File: config.mk
export PLATFORM = asap7
export DESIGN_NAME = inst_fetch_unit
export DESIGN_NICKNAME = d
export VERILOG_FILES = /design/src/rtl/gumnut_pkg.sv /design/src/rtl/ir_reg.sv /design/src/rtl/inst_fetch_unit.sv
export SDC_FILE = /design/constraint.sdc
export NUM_CORES = 1
export LEC_CHECK = 0
export BUFFER_PORTS_ARGS = -buffer_cell BUFx2_ASAP7_75t_R
export CAP_MARGIN = 5
export CELL_PAD_IN_SITES_DETAIL_PLACEMENT = 0
export CELL_PAD_IN_SITES_GLOBAL_PLACEMENT = 2
export CORE_MARGIN = 1
export CORE_UTILIZATION = 26
export CORNER = TC
export CTS_CLUSTER_DIAMETER = 8
export DETAILED_ROUTE_END_ITERATION = 12
export GPL_TIMING_DRIVEN = 0
export PLACE_DENSITY = 0.85
export SLEW_MARGIN = 20
export SYNTH_ARGS = -nofsm -noshare
export SYNTH_HDL_FRONTEND = slang
export SYNTH_SLANG_ARGS = --single-unit
File: constraint.sdc
# times in ps, capacitances in fF
create_clock -name clk_i -period 280 [get_ports clk_i]
set_input_delay 56 -clock clk_i [delete_from_list [all_inputs] [get_ports clk_i]]
set_output_delay 56 -clock clk_i [all_outputs]
set_load 0.5 [all_outputs]
File: src/rtl/gumnut_pkg.sv
// Shared widths, fetch FSM state encoding and instruction field positions
// for the gumnut instruction fetch path.
package gumnut_pkg;

  localparam int IADDR_W  = 12;
  localparam int INST_W   = 18;

  localparam int DISP_LSB = 0;
  localparam int DISP_MSB = 7;
  localparam int ADDR_LSB = 0;
  localparam int ADDR_MSB = 11;

  typedef enum logic [1:0] {
    IDLE = 2'd0,
    BUS  = 2'd1,
    DONE = 2'd2
  } fetch_state_t;

endpackage

File: src/rtl/ir_reg.sv
// Instruction register: loads on ld_i when the clock enable is high,
// synchronous active-high reset to zero.
module ir_reg #(
  parameter int W = 18
) (
  input  logic         clk_i,
  input  logic         rst_i,
  input  logic         ce_i,
  input  logic         ld_i,
  input  logic [W-1:0] d_i,
  output logic [W-1:0] q_o
);

  logic [W-1:0] ir_d;
  logic [W-1:0] ir_q;

  always_comb begin
    ir_d = ir_q;
    if (ld_i) ir_d = d_i;
  end

  always_ff @(posedge clk_i) begin
    if (rst_i) begin
      ir_q <= '0;
    end else if (ce_i) begin
      ir_q <= ir_d;
    end
  end

  assign q_o = ir_q;

endmodule

File: src/rtl/inst_fetch_unit.sv
// Instruction fetch stage: one instruction-memory bus cycle per request,
// result latched into the IR. Define FETCH_TIMEOUT_EN to bound wait states.
module inst_fetch_unit #(
  parameter int IADDR_W        = 12,
  parameter int INST_W         = 18
`ifdef FETCH_TIMEOUT_EN
  ,
  parameter int TIMEOUT_CYCLES = 15
`endif
) (
  input  logic               clk_i,
  input  logic               rst_i,
  input  logic               ClkEn_e,
  input  logic               fetch_c,
  input  logic [IADDR_W-1:0] inst_addr_i,
  output logic               inst_cyc_o,
  output logic               inst_stb_o,
  output logic [IADDR_W-1:0] inst_adr_o,
  input  logic               inst_ack_i,
  input  logic [INST_W-1:0]  inst_dat_i,
  output logic [INST_W-1:0]  instr_o,
  output logic [7:0]         disp_o,
  output logic [IADDR_W-1:0] addr_o,
  output logic               fetch_done_o,
  output logic               busy_o,
  output logic               fetch_err_o
);

  import gumnut_pkg::*;

  fetch_state_t       state_d, state_q;
  logic [IADDR_W-1:0] adr_d, adr_q;
  logic               cyc_d, cyc_q;
  logic               done_d, done_q;
  logic               busy_d, busy_q;
  logic               ir_ld;

`ifdef FETCH_TIMEOUT_EN
  localparam int CNT_W = $clog2(TIMEOUT_CYCLES + 1);
  logic [CNT_W-1:0] cnt_d, cnt_q;
  logic             err_d, err_q;
`endif

  always_comb begin
    state_d = state_q;
    adr_d   = adr_q;
    ir_ld   = 1'b0;
`ifdef FETCH_TIMEOUT_EN
    cnt_d   = cnt_q;
    err_d   = 1'b0;
`endif
    case (state_q)
      IDLE: begin
        if (fetch_c) begin
          state_d = BUS;
          adr_d   = inst_addr_i;
`ifdef FETCH_TIMEOUT_EN
          cnt_d   = '0;
`endif
        end
      end
      BUS: begin
        // An ack on the final permitted cycle still completes normally.
        if (inst_ack_i) begin
          state_d = DONE;
          ir_ld   = 1'b1;
        end
`ifdef FETCH_TIMEOUT_EN
        else if (cnt_q == CNT_W'(TIMEOUT_CYCLES - 1)) begin
          state_d = IDLE;
          err_d   = 1'b1;
        end else begin
          cnt_d = cnt_q + 1'b1;
        end
`endif
      end
      DONE:    state_d = IDLE;
      default: state_d = IDLE;
    endcase
    cyc_d  = (state_d == BUS);
    done_d = (state_d == DONE);
    busy_d = (state_d != IDLE);
  end

  always_ff @(posedge clk_i) begin
    if (rst_i) begin
      state_q <= IDLE;
      adr_q   <= '0;
      cyc_q   <= 1'b0;
      done_q  <= 1'b0;
      busy_q  <= 1'b0;
    end else if (ClkEn_e) begin
      state_q <= state_d;
      adr_q   <= adr_d;
      cyc_q   <= cyc_d;
      done_q  <= done_d;
      busy_q  <= busy_d;
    end
  end

`ifdef FETCH_TIMEOUT_EN
  always_ff @(posedge clk_i) begin
    if (rst_i) begin
      cnt_q <= '0;
      err_q <= 1'b0;
    end else if (ClkEn_e) begin
      cnt_q <= cnt_d;
      err_q <= err_d;
    end
  end
  assign fetch_err_o = err_q;
`else
  assign fetch_err_o = 1'b0;
`endif

  ir_reg #(.W(INST_W)) u_ir (
    .clk_i (clk_i),
    .rst_i (rst_i),
    .ce_i  (ClkEn_e),
    .ld_i  (ir_ld),
    .d_i   (inst_dat_i),
    .q_o   (instr_o)
  );

  assign inst_cyc_o   = cyc_q;
  assign inst_stb_o   = cyc_q;
  assign inst_adr_o   = adr_q;
  assign fetch_done_o = done_q;
  assign busy_o       = busy_q;
  assign disp_o       = instr_o[DISP_MSB:DISP_LSB];
  assign addr_o       = instr_o[ADDR_MSB:ADDR_LSB];

endmodule

---- After elaboration in Yosys (flattened, before gate mapping) ----
Cells that the tools add are included.
storage, ports and cells
  register bits ........................... 35
  input bits .............................. 35
  word-level logic and storage cells ...... 18
cells by class
  eq/ne operators ......................... 3
  mux-type cells .......................... 5
  reductions and logical operators ........ 4
operator list
  operator              count
  $eq A2 B1 Y1 const B  2
  $mux W2               2
  $pmux W2 S2           1
  $reduce_and A3 Y1     1
  $eq A2 B2 Y1 const B  1
  $logic_not A2 Y1      1
  $mux W1               2
  $reduce_and A2 Y1     1
  $reduce_bool A2 Y1    1

---- Logic depth before layout (Yosys ltp) ----
  depth in word-level cells ............... 3
  depth in mapped cells ................... 5

---- Hierarchy ----
From an unflattened synthesis, not the netlist that was laid out.
unflattened totals
  cells, all modules ...................... 196
  area total of the unflattened synthesis .. 24.465 um2
by module, submodules not included
  module           times used  cells each  area an instance (um2)  seq. area each (um2)
  ir_reg           1           100         13.049                  5.249
  inst_fetch_unit  1           96          11.416                  4.374

---- Least setup slack after synthesis ----
Ideal clock, no wire load.
  path type ............................... register -> register
  start point ............................. reg state_q[1]
  end point ............................... reg adr_q[10], in the netlist inst_adr_o[10]
  arrival time ............................ 184.8 ps
  data required time ...................... 259.9 ps
  setup slack ............................. 75.1 ps
  stages on the path, launching flop included .. 5
  path buffers ............................ 1
  clock period less this slack ............ 204.9 ps
  cells stage by stage .................... DFFHQNx1 -> AND4x1 -> BUFx3 -> OR2x2 -> OA211x2
on the way
  longest elaborated chain between the ends .. 2
RTL lines
  element                      line                   source
  start, declared              inst_fetch_unit.sv:31  fetch_state_t state_d, state_q;
  start signal, assigned       inst_fetch_unit.sv:93  state_q <= state_d;
  $logic_not A2 Y1             inst_fetch_unit.sv:52  case (state_q)
  $reduce_and A3 Y1 (no line)  n/a
  end signal, assigned         inst_fetch_unit.sv:94  adr_q <= adr_d;
  end, declared                inst_fetch_unit.sv:32  logic [IADDR_W-1:0] adr_d, adr_q;
No other way between the ends.
A chain may end at the register's enable or synchronous reset.

==> impl_metrics.env <==
export IMPL_status="complete, no violations"
export IMPL_hold_violations=0
export IMPL_die_h_um=11.1
export IMPL_rsz0062_at_grt="no"
export IMPL_powerDensity_nw_per_um2=9280
export IMPL_syn_cell_area_um2=21.6
export IMPL_cp_data_required_time_ps=224
export IMPL_setup_tns_ps=0
export IMPL_ys_seq_area_frac=0.446
export IMPL_num_vias=1804
export IMPL_place_detailed_hpwl_um=408
export IMPL_worst_slew_pin_slew_ps=58.1
export IMPL_fin_crit_sh=0.832
export IMPL_design_die_area_um2=123
export IMPL_synthDistinctLibCells=19
export IMPL_post_cts_resize_count=0
export IMPL_drv_slew=0
export IMPL_die_width_um=11.1
export IMPL_syn_nets=211
export IMPL_drt_pass1_iter_count=3
export IMPL_reg2reg_from="state_q[1]"
export IMPL_cts_root_buf="BUFx2"
export IMPL_grt_start_max_net_pins=11
export IMPL_gr_usage_m4=0.0352
export IMPL_numPortBuffers=88
export IMPL_drc=0
export IMPL_startpoint="state_q[0]"
export IMPL_synth_top_cell_area_share=0.446
export IMPL_critPathLaunchType="flip-flop"
export IMPL_cts_tree="built"
export IMPL_synth_avg_cell_area_um2=0.123
export IMPL_fill_cells=456
export IMPL_critPathKind="flip-flop to output port"
export IMPL_placed_cell_area_um2=29.9
export IMPL_io_pins=90
export IMPL_htree_levels=2
export IMPL_synthXorXnorAreaFrac=0
export IMPL_path_cells="INVx2, BUFx2, BUFx2"
export IMPL_syn_to_final_growth_pct=41.2
export IMPL_cpPeakStageDelay_ps=68
export IMPL_cts_setup_buffers=0
export IMPL_busiest_layer="M2"
export IMPL_peakVddDrop_uv=2160
export IMPL_grt_first_pass_wirelength_um=817
export IMPL_num_rows=33
export IMPL_routed_wl_um=529
export IMPL_cts_buffers=5
export IMPL_power_mw=0.283
export IMPL_fin_cells=337
export IMPL_r2r_end="inst_adr_o[5]"
export IMPL_start_util=0.267
export IMPL_slew_headroom=0.818
export IMPL_synth_comb_area_leader="buffers and inverters"
export IMPL_grt_pass1_vias=1770
export IMPL_clockBufferDepth=2
export IMPL_syn_inst=176
export IMPL_insertedDiodeCount=0
export IMPL_path_depth=3
export IMPL_power_leakage_nw=30.1
export IMPL_synth_compound_area_frac=0.188
export IMPL_ys_ff_latch=33
export IMPL_viasPerCell=5.35
export IMPL_critPathBufInv=3
export IMPL_synth_fa_ha_area_frac=0
export IMPL_ant_nets=0
export IMPL_max_cap_violations=0
export IMPL_fin_worst_skew_ps=3.70
export IMPL_grtUsageTotal=0.0528
export IMPL_crit_end="inst_stb_o"
export IMPL_path_max_fanout=4
export IMPL_synthSimpleGateAreaFrac=0.166
export IMPL_min_period_ps=233
export IMPL_yosysTopAreaCell="DFFHQNx1"
export IMPL_use_m3=0.0829
export IMPL_critPathCaptureType="output port"
export IMPL_r2r_slack_ps=60
export IMPL_arrival_ps=177
export IMPL_worst_r2r_path_depth=4
export IMPL_placed_cells=330
export IMPL_cpMostUsedCell="BUFx2"
export IMPL_fmax_ghz=4.29
export IMPL_critPathTopFamily="flip-flops"
export IMPL_grt_overflow_total=0
export IMPL_hold_class="input port to flip-flop"
export IMPL_drt_iter0_drc=64
export IMPL_grtUsagem2=0.116
export IMPL_crit_slowest_cell="DFFHQNx1"
export IMPL_yosys_warnings=1
export IMPL_path_clk_slew_ps=29
export IMPL_final_core_util=0.377
export IMPL_drive_gt1_frac=0.649
export IMPL_setup_violations_final=0
export IMPL_cts_sinks=33
export IMPL_core_area_um2=80.8
export IMPL_gp_congestion=0.506
export IMPL_wl_per_cell_um=1.57
export IMPL_synth_area_leaders="DFFHQNx1 (45%), OA211x2 (16%), BUFx2 (9.8%), OR4x1 (8.5%), INVx1 (6.9%)"
export IMPL_clk_latency_ps=50
export IMPL_hold_buffers=0
export IMPL_design_area_um2=30.5
export IMPL_nNetsFinal=306
## per-layer routing
metal,vias up,wire length [um]
M1,751,-
M4,51,64
M6,0,0
M2,889,219
M7,-,0
M3,113,202
M5,0,43
## cell families (layout without fill, tap and decap cells)
logic type,after synthesis,after routing
other,1,1
AND/OR/NAND/NOR,37,37
buffers and inverters,70,165
AO/OA/AOI/OAI,35,35
flip-flops,33,33
## area by class of cell
class | count | area (um2) | share of cell area
Inverter | 36 | 1.60 | 0.0526
Tie cell | 1 | 0.0437 | 0.00144
Sequential cell | 33 | 9.62 | 0.316
Clock buffer | 7 | 0.554 | 0.0182
Tap cell | 66 | 1.92 | 0.0632
Timing Repair Buffer | 88 | 6.42 | 0.211
Buffer | 34 | 2.67 | 0.0876
Multi-Input combinational cell | 72 | 7.64 | 0.251
## power by group
| part | switching (mW) | leakage [nW] | internal (mW) |
|---|---|---|---|
| Sequential | 0.00238 | 7.33 | 0.148 |
| Combinational | 0.0237 | 22.2 | 0.0338 |
| Clock | 0.0460 | 0.546 | 0.0282 |
| Total | 0.0721 | 30.1 | 0.211 |
## how the worst min path moves through the flow
stage | startpoint | end | cells past startpoint
5_1_grt | rst_i | busy_o | 2
3_5_place_dp | busy_o | busy_o | 2
2_1_floorplan | rst_i | busy_o | 1
4_1_cts | rst_i | busy_o | 2
3_3_place_gp | busy_o | busy_o | 2
6_report | rst_i | busy_o | 2
## flip-flops by register name, summed over array words and instances (netlist names)
| signal | count |
|---|---|
| u_ir.q_o | 18 |
| state_q | 2 |
| busy_o | 1 |
| inst_adr_o | 12 |
## cell usage after synthesis
library cell / n
AND4x1: 2
AO21x1: 1
AO22x1: 1
AOI21x1: 1
BUFx2: 29
BUFx3: 3
BUFx6f: 2
DFFHQNx1: 33
INVx1: 34
INVx2: 2
NAND2x2: 1
NOR2x1: 2
OA211x2: 30
OA21x2: 1
OAI21x1: 1
OR2x2: 13
OR3x1: 1
OR4x1: 18
TIELOx1: 1
## cell usage in the layout, fill, tap and decap left out
| cell type | n |
|---|---|
| OR4x1 | 18 |
| AO21x1 | 1 |
| INVx1 | 34 |
| OR2x2 | 13 |
| OA21x2 | 1 |
| OAI21x1 | 1 |
| INVx2 | 2 |
| BUFx6f | 2 |
| DFFHQNx1 | 33 |
| NOR2x1 | 2 |
| AND4x1 | 2 |
| BUFx3 | 3 |
| BUFx4f | 1 |
| BUFx2 | 123 |
| TIELOx1 | 1 |
| AO22x1 | 1 |
| OR3x1 | 1 |
| NAND2x2 | 1 |
| OA211x2 | 30 |
| AOI21x1 | 1 |
## stage by stage
stage	setup WS, ps	hold WS (ps)
after floorplan	75.1	50.7
after global placement	49.4	67.2
after detailed placement	50.7	67.2
after CTS	44.7	11.8
after global routing	35.3	7.78
final	47.0	13.1
Note: power is estimated with default switching activity, not from simulation.
